## config.mk

```make
export PLATFORM = asap7
export DESIGN_NAME = write_fifo_buff
export DESIGN_NICKNAME = d
export VERILOG_FILES = /design/src/rtl/write_fifo_buff_pkg.sv /design/src/rtl/write_fifo_buff_mem.sv /design/src/rtl/write_fifo_buff.sv
export SDC_FILE = /design/constraint.sdc
export NUM_CORES = 1
export LEC_CHECK = 0
export ABC_AREA = 0
export ABC_CLOCK_PERIOD_IN_PS = 670
export BUFFER_PORTS_ARGS = -buffer_cell BUFx2_ASAP7_75t_R
export CAP_MARGIN = 10
export CORE_MARGIN = 0.75
export CORE_UTILIZATION = 30
export CORNER = WC
export CTS_CLUSTER_SIZE = 10
export DETAILED_ROUTE_END_ITERATION = 12
export HOLD_SLACK_MARGIN = 3.0
export PLACE_DENSITY_LB_ADDON = 0.25
export SLEW_MARGIN = 5
export SYNTH_ARGS = -nofsm -noshare
export SYNTH_HDL_FRONTEND = slang
export SYNTH_SLANG_ARGS = --single-unit
```

## constraint.sdc

```tcl
# times in ps, capacitances in fF
create_clock -name clk -period 670 [get_ports clk]
set_clock_uncertainty 20 [all_clocks]
set_input_delay 134 -clock clk [delete_from_list [all_inputs] [get_ports clk]]
set_output_delay 134 -clock clk [all_outputs]
set_load 2 [all_outputs]
```

## src/rtl/write_fifo_buff_pkg.sv

```systemverilog
// -----------------------------------------------------------------------------
// write_fifo_buff_pkg
//   Shared UART buffer definitions. The RX buffer reuses the default data
//   width and FIFO sizing, so these values live here and not in the FIFO.
//
//   Contents:
//     UART_DATA_WIDTH       default payload width (one UART character)
//     FIFO_DEPTH_DEFAULT    default number of queued words
//     FIFO_AF_LEVEL_DEFAULT default almost-full threshold
//     fifo_op_t             per-cycle operation decode (push / pop / flush)
//     ptr_width()           pointer width for a given depth (one extra wrap bit)
// -----------------------------------------------------------------------------
package write_fifo_buff_pkg;

    localparam int UART_DATA_WIDTH       = 8;
    localparam int FIFO_DEPTH_DEFAULT    = 8;
    localparam int FIFO_AF_LEVEL_DEFAULT = 6;

    // Operations that can occur on one clock edge.
    typedef struct packed {
        logic push;
        logic pop;
        logic flush;
    } fifo_op_t;

    // Pointers carry one bit beyond the address. That bit separates the
    // full condition from the empty condition when the low bits are equal.
    function automatic int ptr_width(input int depth);
        return $clog2(depth) + 1;
    endfunction

endpackage

```

## src/rtl/write_fifo_buff_mem.sv

```systemverilog
// -----------------------------------------------------------------------------
// write_fifo_buff_mem
//   DEPTH x DATA_WIDTH register array used as FIFO storage.
//   Each entry has its own write enable and is never reset. The read port
//   is combinational so the FIFO head appears with first-word fall-through.
//
//   Ports:
//     clk      in   1            system clock, rising edge
//     wr_en    in   1            write wr_data into entry wr_addr
//     wr_addr  in   ADDR_W       write address
//     wr_data  in   DATA_WIDTH   write data
//     rd_addr  in   ADDR_W       read address
//     rd_data  out  DATA_WIDTH   entry at rd_addr (combinational)
// -----------------------------------------------------------------------------
module write_fifo_buff_mem #(
    parameter int DATA_WIDTH = 8,
    parameter int DEPTH      = 8,
    parameter int ADDR_W     = 3
) (
    input  logic                  clk,
    input  logic                  wr_en,
    input  logic [ADDR_W-1:0]     wr_addr,
    input  logic [DATA_WIDTH-1:0] wr_data,
    input  logic [ADDR_W-1:0]     rd_addr,
    output logic [DATA_WIDTH-1:0] rd_data
);

    logic [DATA_WIDTH-1:0] entry_word [DEPTH];

    // Each entry is its own register. That keeps every storage element
    // driven by exactly one process.
    generate
        for (genvar gi = 0; gi < DEPTH; gi++) begin : g_entry
            logic [DATA_WIDTH-1:0] entry_reg;

            always_ff @(posedge clk) begin
                if (wr_en && (wr_addr == ADDR_W'(gi))) begin
                    entry_reg <= wr_data;
                end
            end

            assign entry_word[gi] = entry_reg;
        end
    endgenerate

    assign rd_data = entry_word[rd_addr];

endmodule

```

## src/rtl/write_fifo_buff.sv

```systemverilog
// -----------------------------------------------------------------------------
// write_fifo_buff
//   Multi-entry write buffer between the host write path and the UART TX
//   serializer. It queues up to DEPTH words and uses valid/ready on both
//   sides. The head word falls through to data_o. Push and pop can occur in
//   the same cycle for full throughput.
//
//   Ports:
//     clk          in   1             system clock, rising edge
//     rstn         in   1             asynchronous active-low reset
//     flush        in   1             synchronous clear of all entries
//     data_i       in   DATA_WIDTH    write data
//     valid_in     in   1             write request
//     ready_in     out  1             buffer can accept a word (not full)
//     data_o       out  DATA_WIDTH    head-of-queue data
//     valid_out    out  1             head valid (not empty)
//     ready_out    in   1             TX serializer accepts the head word
//     start        out  1             one pulse per word popped
//     count        out  ADDR_W+1      occupancy, 0..DEPTH
//     almost_full  out  1             count >= AF_LEVEL
// -----------------------------------------------------------------------------
module write_fifo_buff
    import write_fifo_buff_pkg::*;
#(
    parameter int DATA_WIDTH = UART_DATA_WIDTH,
    parameter int DEPTH      = FIFO_DEPTH_DEFAULT,     // power of 2, >= 2
    parameter int AF_LEVEL   = FIFO_AF_LEVEL_DEFAULT   // 1..DEPTH
) (
    input  logic                   clk,
    input  logic                   rstn,
    input  logic                   flush,
    input  logic [DATA_WIDTH-1:0]  data_i,
    input  logic                   valid_in,
    output logic                   ready_in,
    output logic [DATA_WIDTH-1:0]  data_o,
    output logic                   valid_out,
    input  logic                   ready_out,
    output logic                   start,
    output logic [$clog2(DEPTH):0] count,
    output logic                   almost_full
);

    localparam int ADDR_W = $clog2(DEPTH);
    localparam int PTR_W  = ptr_width(DEPTH);

    localparam logic [PTR_W-1:0] PTR_ONE   = PTR_W'(1);
    localparam logic [PTR_W-1:0] AF_THRESH = PTR_W'(AF_LEVEL);
    // XOR of the two pointers when the buffer is full: wrap bits differ and
    // the address bits are equal.
    localparam logic [PTR_W-1:0] FULL_XOR  = {1'b1, {ADDR_W{1'b0}}};

    logic [PTR_W-1:0] wr_ptr_reg, wr_ptr_next;
    logic [PTR_W-1:0] rd_ptr_reg, rd_ptr_next;
    logic [PTR_W-1:0] count_reg,  count_next;

    logic     empty;
    logic     full;
    fifo_op_t op;

    // ------------------------------------------------------------------
    // Flag decode. Only registered pointers feed these flags, so no
    // combinational path runs from valid_in to ready_in.
    // ------------------------------------------------------------------
    assign empty = (wr_ptr_reg == rd_ptr_reg);
    assign full  = ((wr_ptr_reg ^ rd_ptr_reg) == FULL_XOR);

    assign ready_in    = ~full;
    assign valid_out   = ~empty;
    assign almost_full = (count_reg >= AF_THRESH);
    assign count       = count_reg;

    // While full, ready_in is low even if a pop happens this cycle. The
    // freed slot becomes writable on the next cycle.
    assign op.push  = valid_in  & ~full;
    assign op.pop   = ready_out & ~empty;
    assign op.flush = flush;

    // The handshake completes during a flush too, so start still pulses.
    assign start = op.pop;

    // ------------------------------------------------------------------
    // Next-state logic
    // ------------------------------------------------------------------
    always_comb begin
        wr_ptr_next = wr_ptr_reg;
        rd_ptr_next = rd_ptr_reg;
        count_next  = count_reg;

        if (op.flush) begin
            // Flush takes priority over any push or pop this cycle.
            wr_ptr_next = '0;
            rd_ptr_next = '0;
            count_next  = '0;
        end else begin
            if (op.push) begin
                wr_ptr_next = wr_ptr_reg + PTR_ONE;
            end
            if (op.pop) begin
                rd_ptr_next = rd_ptr_reg + PTR_ONE;
            end
            case ({op.push, op.pop})
                2'b10:   count_next = count_reg + PTR_ONE;
                2'b01:   count_next = count_reg - PTR_ONE;
                default: count_next = count_reg;
            endcase
        end
    end

    always_ff @(posedge clk or negedge rstn) begin
        if (!rstn) begin
            wr_ptr_reg <= '0;
            rd_ptr_reg <= '0;
            count_reg  <= '0;
        end else begin
            wr_ptr_reg <= wr_ptr_next;
            rd_ptr_reg <= rd_ptr_next;
            count_reg  <= count_next;
        end
    end

    // ------------------------------------------------------------------
    // Storage. A flushed push is dropped, so the write is gated as well.
    // ------------------------------------------------------------------
    write_fifo_buff_mem #(
        .DATA_WIDTH (DATA_WIDTH),
        .DEPTH      (DEPTH),
        .ADDR_W     (ADDR_W)
    ) u_mem (
        .clk     (clk),
        .wr_en   (op.push & ~op.flush),
        .wr_addr (wr_ptr_reg[ADDR_W-1:0]),
        .wr_data (data_i),
        .rd_addr (rd_ptr_reg[ADDR_W-1:0]),
        .rd_data (data_o)
    );

endmodule

```

==> results_dict.tcl, run 1 <==
set metrics [dict create \
    status "finished, final reports clean" \
    initial_core_util_pct 30.57 \
    yosysUniqueCellTypes 40 \
    worst-setup-path-type "reg -> out" \
    worstReg2RegEnd "count[1]" \
    detailedRoute.firstPassIterationCount 3 \
    postRouteAntennaNets 0 \
    final_min_period_over_clock_period_pct 96.90 \
    globalRouteOverflowTotal 0 \
    clock-root-buffer "BUFx4" \
    routed_wl_mm 1.166 \
    postCtsSetupBuffers 0 \
    antenna-diode-count 0 \
    synthesized_area_per_cell_um2 0.1324 \
    io_pins 29 \
    p_leak_nw 706.4 \
    synth.largest_area_cell "DFFHQNx1" \
    route.vias.total 3817 \
    setup-tns-final_ps 0 \
    min_period_ps 649.2 \
    number_of_global_route_vias_before_repair 3506 \
    timing.critical_path.to "data_o[4]" \
    data_arrival_critical_path_ps 495 \
    cts.htree.levels 3 \
    area_delta_synth_final_pct 7.483 \
    peakVddDrop_mv 1.613 \
    worstRegToRegCells 8 \
    die_height_um 15.48 \
    largest_register_ff_count 64 \
    core_area_um2 191.8 \
    gr-usage-all-layers_pct 6.045 \
    max-cap-violations 0 \
    port_buffers 28 \
    grt_setup_unrepaired "false" \
    rrSetupSlack_ps 120 \
    yosysWarningCount 1 \
    whs_ps 22.71 \
    clkSinkCount 76 \
    grt_pass1_wl_mm 1.814 \
    timing.slew.headroom_pct 20.31 \
    drc 0 \
    cp-start-kind "flop" \
    power_density_mw_per_mm2 5894 \
    dpl-instance-area_um2 61.09 \
    crit_fanout 43 \
    worst-endpoint-required_ps 516 \
    synthesis.instances 443 \
    worst_setup_path_end_kind "output port" \
    tightestPinTransition_ps 255.0 \
    r2r_start "wr_ptr_reg[0]" \
    ys_top_cells_by_area "DFFHQNx1 32%, NAND2x1 9.0%, DFFASRHQNx1 7.8%" \
    per_cell_routed_wire_length_um 2.021 \
    finalSetupViolations 0 \
    postLayoutCellArea_um2 63.03 \
    clkLatencyLatePin_ps 92 \
    grt_max_degree 44 \
    avgViaCountPerCell 6.615 \
    synth.cell_area_um2 58.64 \
    hold_violations 0 \
    routabilityCongestion 0.5284 \
    rows 51 \
    synth_seq_cells 76 \
    worst_setup_hold_path_clk_slew_ps 35 \
    dieWidth_um 15.48 \
    dieArea_um2 239.7 \
    yosysTopAreaCellShare_pct 31.82 \
    worst_setup_path_startpoint "rd_ptr_reg[1]" \
    cts-root-to-sink-buffers 2 \
    cts_inserted_buffers 9 \
    cts_tree "built" \
    final_layout_size_suffix_gt1_share_pct 34.95 \
    drv_slew 0 \
    dr.first_iter.drc_count 54 \
    worst_hold_path_type "in -> async" \
    fmaxAchievable_ghz 1.540 \
    nNetsFinal 485 \
    sequential_element_share_of_the_synthesized_area_pct 39.58 \
    hpwlAfterDp_um 767.6 \
]
[placed cells by master (no fill, tap or decap), types with 2 or more instances in the layout]
cell         Yosys  layout
INVx2            1       2
DFFHQNx1        64      64
INVx1           38      37
BUFx4            0       9
OA21x2          41      41
AO21x1          36      36
AND3x1           9       9
OR4x1            7       7
OR3x1           10      10
DFFASRHQNx1     12      12
OR2x2           10      10
NOR2x1          34      34
XOR2x2           6       6
AO21x2           8       8
NAND2x1         60      60
AND2x2           8       8
OAI21x1         11      11
OA211x2         25      25
BUFx4f           4       3
AND4x1           5       5
OR5x1            2       2
AO32x1           2       2
XNOR2x2          6       6
XNOR2x1          2       2
TIEHIx1          1      12
BUFx2           12      38
[synthesized netlist by cell type (all sizes together)]
library cell	count
OR3	10
XOR2	6
OA211	25
BUF	33
OR4	7
OR2	10
FA	1
OA31	1
NAND3	1
INV	40
OAI21	11
AO21	44
AND2	9
AOI211	1
AND3	9
NAND2	60
AOI221	1
DFFHQN	64
OR5	2
XNOR2	8
DFFASRHQN	12
AOI21	1
OA21	41
AO31	1
AND4	6
AO32	2
AND5	1
NOR2	34
AO211	1
TIEHI	1
[cell type report]
cell class	count	area, µm²
clock inverters	2	0.1750
flip-flops and latches	76	23.21
clock buffers	13	1.662
well taps	102	2.974
inverters	40	1.823
tie cells	12	0.5249
multi-input cells	293	29.70
fillers	934	128.8
repair buffers	39	2.960
[per-layer routing]
layer  routed length, µm  vias to the layer above  global-route usage, %  share of wire, %
M4                    62                       17                  2.151               5.3
M6                     0                        0                      0                 0
M7                     0                        -                      0                 0
M2                   525                     2174                  14.10                45
M1                     -                     1516                      -                 -
M5                    12                        0                  1.035               1.0
M3                   565                      110                  12.07                48
[worst min-delay path by stage]
stage,slack [ps],endpoint,from,cells past startpoint
after global routing,17,count[1],rstn,1
after CTS,21,count[1],rstn,1
final,23,count[1],rstn,1
after global placement,71,count[0],count[0],1
after floorplan,63,count[0],count[0],1
after detailed placement,71,count[0],count[0],1
[through the flow]
step / setup WS, ps / util, % / cells / power, mW
3_5_place_dp: 100.6 / 31.84 / 562 / 0.3015
3_3_place_gp: 103.0 / 31.84 / 562 / 0.3012
2_1_floorplan: 162.6 / - / 454 / 0.2810
5_1_grt: 4.015 / 32.85 / 577 / 0.3853
4_1_cts: 1.497 / 32.82 / 577 / 0.3741
6_report: 20.79 / 32.85 / 577 / 0.3715
[worst max-delay path: stages, from the launching register on]
cell	delay, ps
DFFASRHQNx1	129
BUFx6f	67
OA211x2	79
OR3x1	47
OA21x2	29
BUFx2	34
[where the power goes]
group | switching [mW] | internal [mW] | total (mW)
Clock | 0.0368 | 0.0372 | 0.0741
Combinational | 0.0589 | 0.0777 | 0.137
Sequential | 0.0192 | 0.141 | 0.160
[kinds of logic after synthesis]
family                     synth area share [%]
and+or+nand+nor                           22.95
AOI/OAI and AO/OA                         23.47
DFF                                       39.58
buffers and inverters                     9.697
xor gates and xnor gates                  3.879
adders and majority gates                0.3481
other                                   0.07459
[repair_timing]
action / CTS / global route
hold buffers: 0 / 0
gates cloned: 0 / 0
gates resized for setup: 3 / 4
setup endpoints to repair: 8 / 8
Power figures use the tool's default switching activity.
==> inputs of run 2 (changes only) <==
Settings changed: SYNTH_HIERARCHICAL set to 1, SYNTH_MINIMUM_KEEP_SIZE set to 0.
==> run 2 against run 1 <==
Compared with the run above: clock power is 9.3% lower; sequential power is 4% lower; hold slack worse by 2.0 ps; global-route usage shrank 0.070 points; non-clock buffer count up 7; die area shrank 1.8%.
==> results_dict.tcl, run 2 <==
set metrics [dict create \
    postLayoutCellArea_um2 62.53 \
    fmaxAchievable_ghz 1.555 \
    cts_inserted_buffers 9 \
    dr.first_iter.drc_count 58 \
    switching_share_of_power_pct 32.07 \
    layout.cells.most_common "DFFHQNx1" \
    per_cell_routed_wire_length_um 1.919 \
    route.vias.total 3744 \
    rows 51 \
    hold_violations 0 \
    cp-start-kind "flop" \
    finalSetupViolations 0 \
    die_height_um 15.34 \
    worst_setup_path_end_kind "output port" \
    post_layout_nonfiller_instances 583 \
    drv_slew 0 \
    synthesis.instances 435 \
    p_leak_nw 711.0 \
    timing.slew.headroom_pct 26.91 \
    crit_fanout 24 \
    ys_top_cells_by_area "DFFHQNx1 32%, NAND2x1 8.1%, AO21x1 7.9%" \
    final_min_period_over_clock_period_pct 95.99 \
    worst_setup_hold_path_clk_slew_ps 36 \
    nNetsFinal 492 \
    max-cap-violations 0 \
    yosys.cell_count.top_type "DFFHQNx1" \
    worst_slack_after_detailed_placement_ps 47.50 \
    worst-setup-path-type "reg -> out" \
    synth_flop_cell "DFFHQNx1" \
    post-place-cells 564 \
    setup-tns-final_ps 0 \
    detailedRoute.firstPassIterationCount 3 \
    postRouteAntennaNets 0 \
    largest_register_ff_count 64 \
    layout.cells.most_common_list "64 x DFFHQNx1, 52 x AO21x1, 52 x NOR2x1, 52 x NAND2x1, 51 x INVx1" \
    clkSinkCount 76 \
    dpl-instance-area_um2 60.49 \
    async_flop_share_pct 15.79 \
    avgViaCountPerCell 6.422 \
    worstRegToRegCells 9 \
    synth_top_cells_by_count "64 x DFFHQNx1, 53 x NAND2x1, 52 x AO21x1, 52 x INVx1, 52 x NOR2x1" \
    gr-usage-all-layers_pct 5.976 \
    power_density_mw_per_mm2 5337 \
    fillCellCount 898 \
    routed_wl_mm 1.119 \
    data_arrival_critical_path_ps 489 \
    share_seq_of_total_power_pct 45.7 \
    clkLatencyLatePin_ps 93 \
    power_switching_mw 0.1070 \
    worstReg2RegEnd "u_mem/g_entry[2].entry_reg[6]" \
    yosysUniqueCellTypes 41 \
    clock-root-buffer "BUFx4" \
    min_period_ps 643.1 \
    grt_max_degree 25 \
    power.total_mw 0.3338 \
    io_pins 29 \
    combPwrFrac_pct 34.1 \
    peakVddDrop_mv 1.581 \
    sequential_element_share_of_the_synthesized_area_pct 40.39 \
    status "finished, final reports clean" \
    tightestPinTransition_ps 233.9 \
    worst-endpoint-required_ps 516 \
    whs_ps 20.73 \
    synth_seq_cells 76 \
    globalRouteOverflowTotal 0 \
    core_occupancy_in_the_finished_layout_pct 32.85 \
    cts.htree.levels 3 \
    yosysWarningCount 33 \
    number_of_global_route_vias_before_repair 3395 \
    initial_core_util_pct 30.19 \
    grt_setup_unrepaired "false" \
    r2r_start "rd_ptr_reg[0]" \
    yosysTopAreaCellShare_pct 32.47 \
    area_delta_synth_final_pct 8.803 \
    drc 0 \
    synth.largest_area_cell "DFFHQNx1" \
    port_buffers 28 \
    cts_tree "built" \
    setup_slack_ps 26.86 \
    core_area_um2 190.4 \
    hpwlAfterDp_um 752.4 \
    dieArea_um2 235.3 \
    grt_pass1_wl_mm 1.716 \
    routabilityCongestion 0.5341 \
    clkPwrFrac_pct 20.1 \
    cts_hold_repair.buffers 0 \
    worst_hold_path_type "in -> async" \
    final_layout_size_suffix_gt1_share_pct 30.98 \
    synthesized_area_per_cell_um2 0.1321 \
    cts-root-to-sink-buffers 2 \
    dieWidth_um 15.34 \
    synth.cell_area_um2 57.47 \
    antenna-diode-count 0 \
    worst_setup_path_startpoint "rd_ptr_reg[0]" \
    power_report.internal_total_mw 0.2260 \
    rrSetupSlack_ps 30 \
]
run 2: changes by cell type after synthesis, sizes merged, moves of 3 or more:
cell   delta
OAI21     -8
INV      +15
AND2      -3
OA211     +9
AO21      +9
NAND2     -7
NOR2     +18
OA21     -24
OR3       -9
OR4       +7
OR2       -9
AND3      +3
BUF       -7
run 2: how the worst max path moves through the flow:
stage / to / slack, ps / depth (start not counted)
final: data_o[5] / 27 / 6
after global routing: data_o[1] / 9 / 6
after CTS: start / 14 / 7
after detailed placement: u_mem/g_entry[2].entry_reg[5] / 48 / 8
after global placement: u_mem/g_entry[2].entry_reg[5] / 56 / 8
after floorplan: u_mem/g_entry[1].entry_reg[5] / 116 / 10
run 2: critical path, stage by stage (launching register included):
cell and delay (ps):
DFFASRHQNx1 118, INVx4 46, BUFx6f 57, NAND2x1 17, OA211x2 57, OR4x1 60, BUFx2 36
run 2: area by class of cell:
| class | count | area, µm² | area share (%) |
|---|---|---|---|
| clock buffers | 11 | 1.327 | 2.122 |
| clock inverters | 3 | 0.2479 | 0.3964 |
| inverters | 55 | 2.537 | 4.057 |
| multi-input cells | 277 | 28.02 | 44.81 |
| flip-flops and latches | 76 | 23.21 | 37.12 |
| well taps | 102 | 2.974 | 4.756 |
| tie cells | 12 | 0.5249 | 0.8394 |
| repair buffers | 46 | 3.630 | 5.806 |
| repair inverters | 1 | 0.05832 | 0.09326 |
run 2: repair_timing:
item / CTS / global route
gates cloned: 0 / 1
setup buffers: 3 / 1
setup endpoints to repair: 8 / 6
pin swaps: 0 / 1
gates resized for setup: 1 / 1
run 2: power groups by stage:
stage	sequential [mW]	combinational [mW]	clock (mW)
3_3_place_gp	0.158	0.111	0
3_5_place_dp	0.157	0.111	0
5_1_grt	0.154	0.120	0.0718
2_1_floorplan	0.156	0.0968	0
4_1_cts	0.153	0.113	0.0684
6_report	0.153	0.114	0.0672
run 2: logic make-up (layout without fill, tap and decap cells):
kind of cell	count (synthesis)	in the layout	synth area share [%]
XOR/XNOR	12	12	3.399
buffers and inverters	81	116	10.88
other	1	12	0.07610
flip-flops	76	76	40.39
adder cells (fa/ha/maj)	1	1	0.3551
AO/OA/AOI/OAI	116	116	21.54
AND/OR/NAND/NOR	148	148	23.36
run 2: metal layers:
metal | part of all wire, % | track usage (%) | routed length (µm) | vias up
M5 | 1.4 | 1.158 | 16 | 0
M4 | 6.0 | 2.207 | 67 | 18
M1 | - | - | - | 1514
M3 | 48 | 11.86 | 535 | 138
M2 | 45 | 13.83 | 499 | 2074
M6 | 0 | 0 | 0 | 0
M7 | 0 | 0 | 0 | -
==> inputs of run 3 (changes only) <==
Settings changed: ABC_CLOCK_PERIOD_IN_PS 670 to 720, RECOVER_POWER set to 50.
Clock period 670 ps to 720 ps, I/O delays scaled along.
==> run 3 against run 2 <==
Compared with the run above: hold slack improved by 6.9 ps; flip-flop and latch count unchanged; count of clock-buffer cells in the layout unchanged; critical endpoint is now data_o[3]; core utilization about the same.
==> results_dict.tcl, run 3 (synthesis results as in run 2) <==
set metrics [dict create \
    wl_m3_um 527 \
    avgViaCountPerCell 6.401 \
    slowest_stage "DFFASRHQNx1" \
    final_layout_size_suffix_gt1_share_pct 29.35 \
    data_arrival_critical_path_ps 535 \
    cts_hold_repair.buffers 0 \
    crit_fanout 8 \
    setup-tns-final_ps 0 \
    critPathMostFrequentCell "INVx1" \
    largest_register_ff_count 64 \
    cts_tree "built" \
    die_height_um 15.34 \
    antenna-diode-count 0 \
    core_occupancy_in_the_finished_layout_pct 32.90 \
    max-cap-violations 0 \
    number_of_global_route_vias_before_repair 3503 \
    clkSinkCount 76 \
    status "finished, final reports clean" \
    clkLatencyLatePin_ps 94 \
    detailedRoute.firstPassIterationCount 3 \
    p_leak_nw 721.9 \
    dieArea_um2 235.3 \
    postLayoutCellArea_um2 62.62 \
    critical_path_cell_list "INVx1 > INVx1 > NOR2x1 > OA211x2 > OR4x1 > BUFx2" \
    postRouteAntennaNets 0 \
    route.vias.total 3706 \
    dr.first_iter.drc_count 62 \
    worst_setup_hold_path_clk_slew_ps 39 \
    hold_violations 0 \
    final_min_period_over_clock_period_pct 97.09 \
    cts_inserted_buffers 9 \
    worst_setup_path_end_kind "output port" \
    dpl-instance-area_um2 60.49 \
    timing.slew.headroom_pct 26.63 \
    whs_ps 27.65 \
    gr-usage-all-layers_pct 6.244 \
    cts.htree.levels 3 \
    grt_pass1_wl_mm 1.793 \
    dieWidth_um 15.34 \
    worst-setup-path-type "reg -> out" \
    power_density_mw_per_mm2 5100 \
    port_buffers 28 \
    drv_slew 0 \
    grt_max_degree 25 \
    worst-endpoint-required_ps 556 \
    nNetsFinal 486 \
    globalRouteOverflowTotal 0 \
    initial_core_util_pct 30.19 \
    clock-root-buffer "BUFx4" \
    layout.cells.most_common_list "64 x DFFHQNx1, 53 x NAND2x1, 52 x INVx1, 52 x AO21x1, 52 x NOR2x1" \
    tightestPinTransition_ps 234.8 \
    io_pins 29 \
    grt_setup_unrepaired "false" \
    finalSetupViolations 0 \
    hpwlAfterDp_um 778.8 \
    drc 0 \
    fmaxAchievable_ghz 1.430 \
    power.total_mw 0.3194 \
    fillCellCount 912 \
    cts-root-to-sink-buffers 2 \
    cp-start-kind "flop" \
    routed_length_on_m2_um 511 \
    min_period_ps 699.1 \
    area_delta_synth_final_pct 8.956 \
    detailroute.wirelength.m4_um 61 \
    core_area_um2 190.4 \
    highest_layer "M5" \
    critPathMaxStageDelay_ps 131 \
    worst_hold_path_type "in -> async" \
    peakVddDrop_mv 1.350 \
    rows 51 \
    routabilityCongestion 0.5171 \
    routed_wl_mm 1.128 \
    layout.cells.most_common "DFFHQNx1" \
    per_cell_routed_wire_length_um 1.948 \
]
[run 3: cell types whose count changed in the layout (fill, tap and decap cells not counted), moves of 2 or more]
cell and delta:
BUFx2 -6, BUFx6f +4, BUFx3 -3, INVx6 +3
AND4x1 +2, AND4x2 -2, BUFx10 -2, INVx2 -2
[run 3: worst max-delay path, delay by kind of cell, from the launching register on]
family | cells | cell delay (ps)
AO/OA/AOI/OAI | 1 | 76
AND/OR/NAND/NOR | 2 | 119
buffers and inverters | 3 | 113
flip-flops | 1 | 131
[run 3: final cells by class]
cell class / instances / area, µm² / share of cell area [%]
multi-input cells: 277 / 27.92 / 44.59
flip-flops and latches: 76 / 23.21 / 37.07
clock inverters: 5 / 0.4957 / 0.7916
repair buffers: 41 / 3.514 / 5.611
clock buffers: 11 / 1.473 / 2.352
inverters: 55 / 2.508 / 4.005
well taps: 102 / 2.974 / 4.750
tie cells: 12 / 0.5249 / 0.8382
[run 3: power breakdown]
group	internal, mW	leakage [nW]	switching [mW]
clock network	0.0340	35.1	0.0394
logic	0.0543	453	0.0485
registers	0.126	233	0.0160
total	0.215	722	0.104
[run 3: stage by stage]
step	worst slack, ps	std cells
after global placement	103.2	560
after floorplan	166.4	446
after detailed placement	94.31	560
after global routing	0.2449	579
after CTS	4.319	576
final	20.92	579
[run 3: what timing repair did]
item                       in CTS  in global routing
setup buffers                   0                  3
resized for setup               0                  0
hold endpoints to repair        0                  0
setup endpoints to repair       0                  7
[run 3: worst paths after layout]
| check | to | startpoint | slack, ps | cells past startpoint |
|---|---|---|---|---|
| setup / recovery | data_o[3] | rd_ptr_reg[1] | 21 | 6 |
| hold / removal | count[1] | rstn | 28 | 1 |
| setup reg to reg | u_mem/g_entry[1].entry_reg[7] | rd_ptr_reg[0] | 56 | 9 |
| hold reg to reg | count[1] | count[1] | 75 | 1 |
| max in group asynchronous | wr_ptr_reg[0] | rstn | 621 | 1 |
| min in group clk | rd_ptr_reg[3] | flush | 50 | 2 |
[run 3: layer usage]
metal / vias to the layer above / global-route usage [%]
M7: - / 0
M6: 0 / 0
M5: 0 / 1.763
M4: 24 / 2.207
M3: 120 / 11.95
M2: 2060 / 14.62
M1: 1502 / -
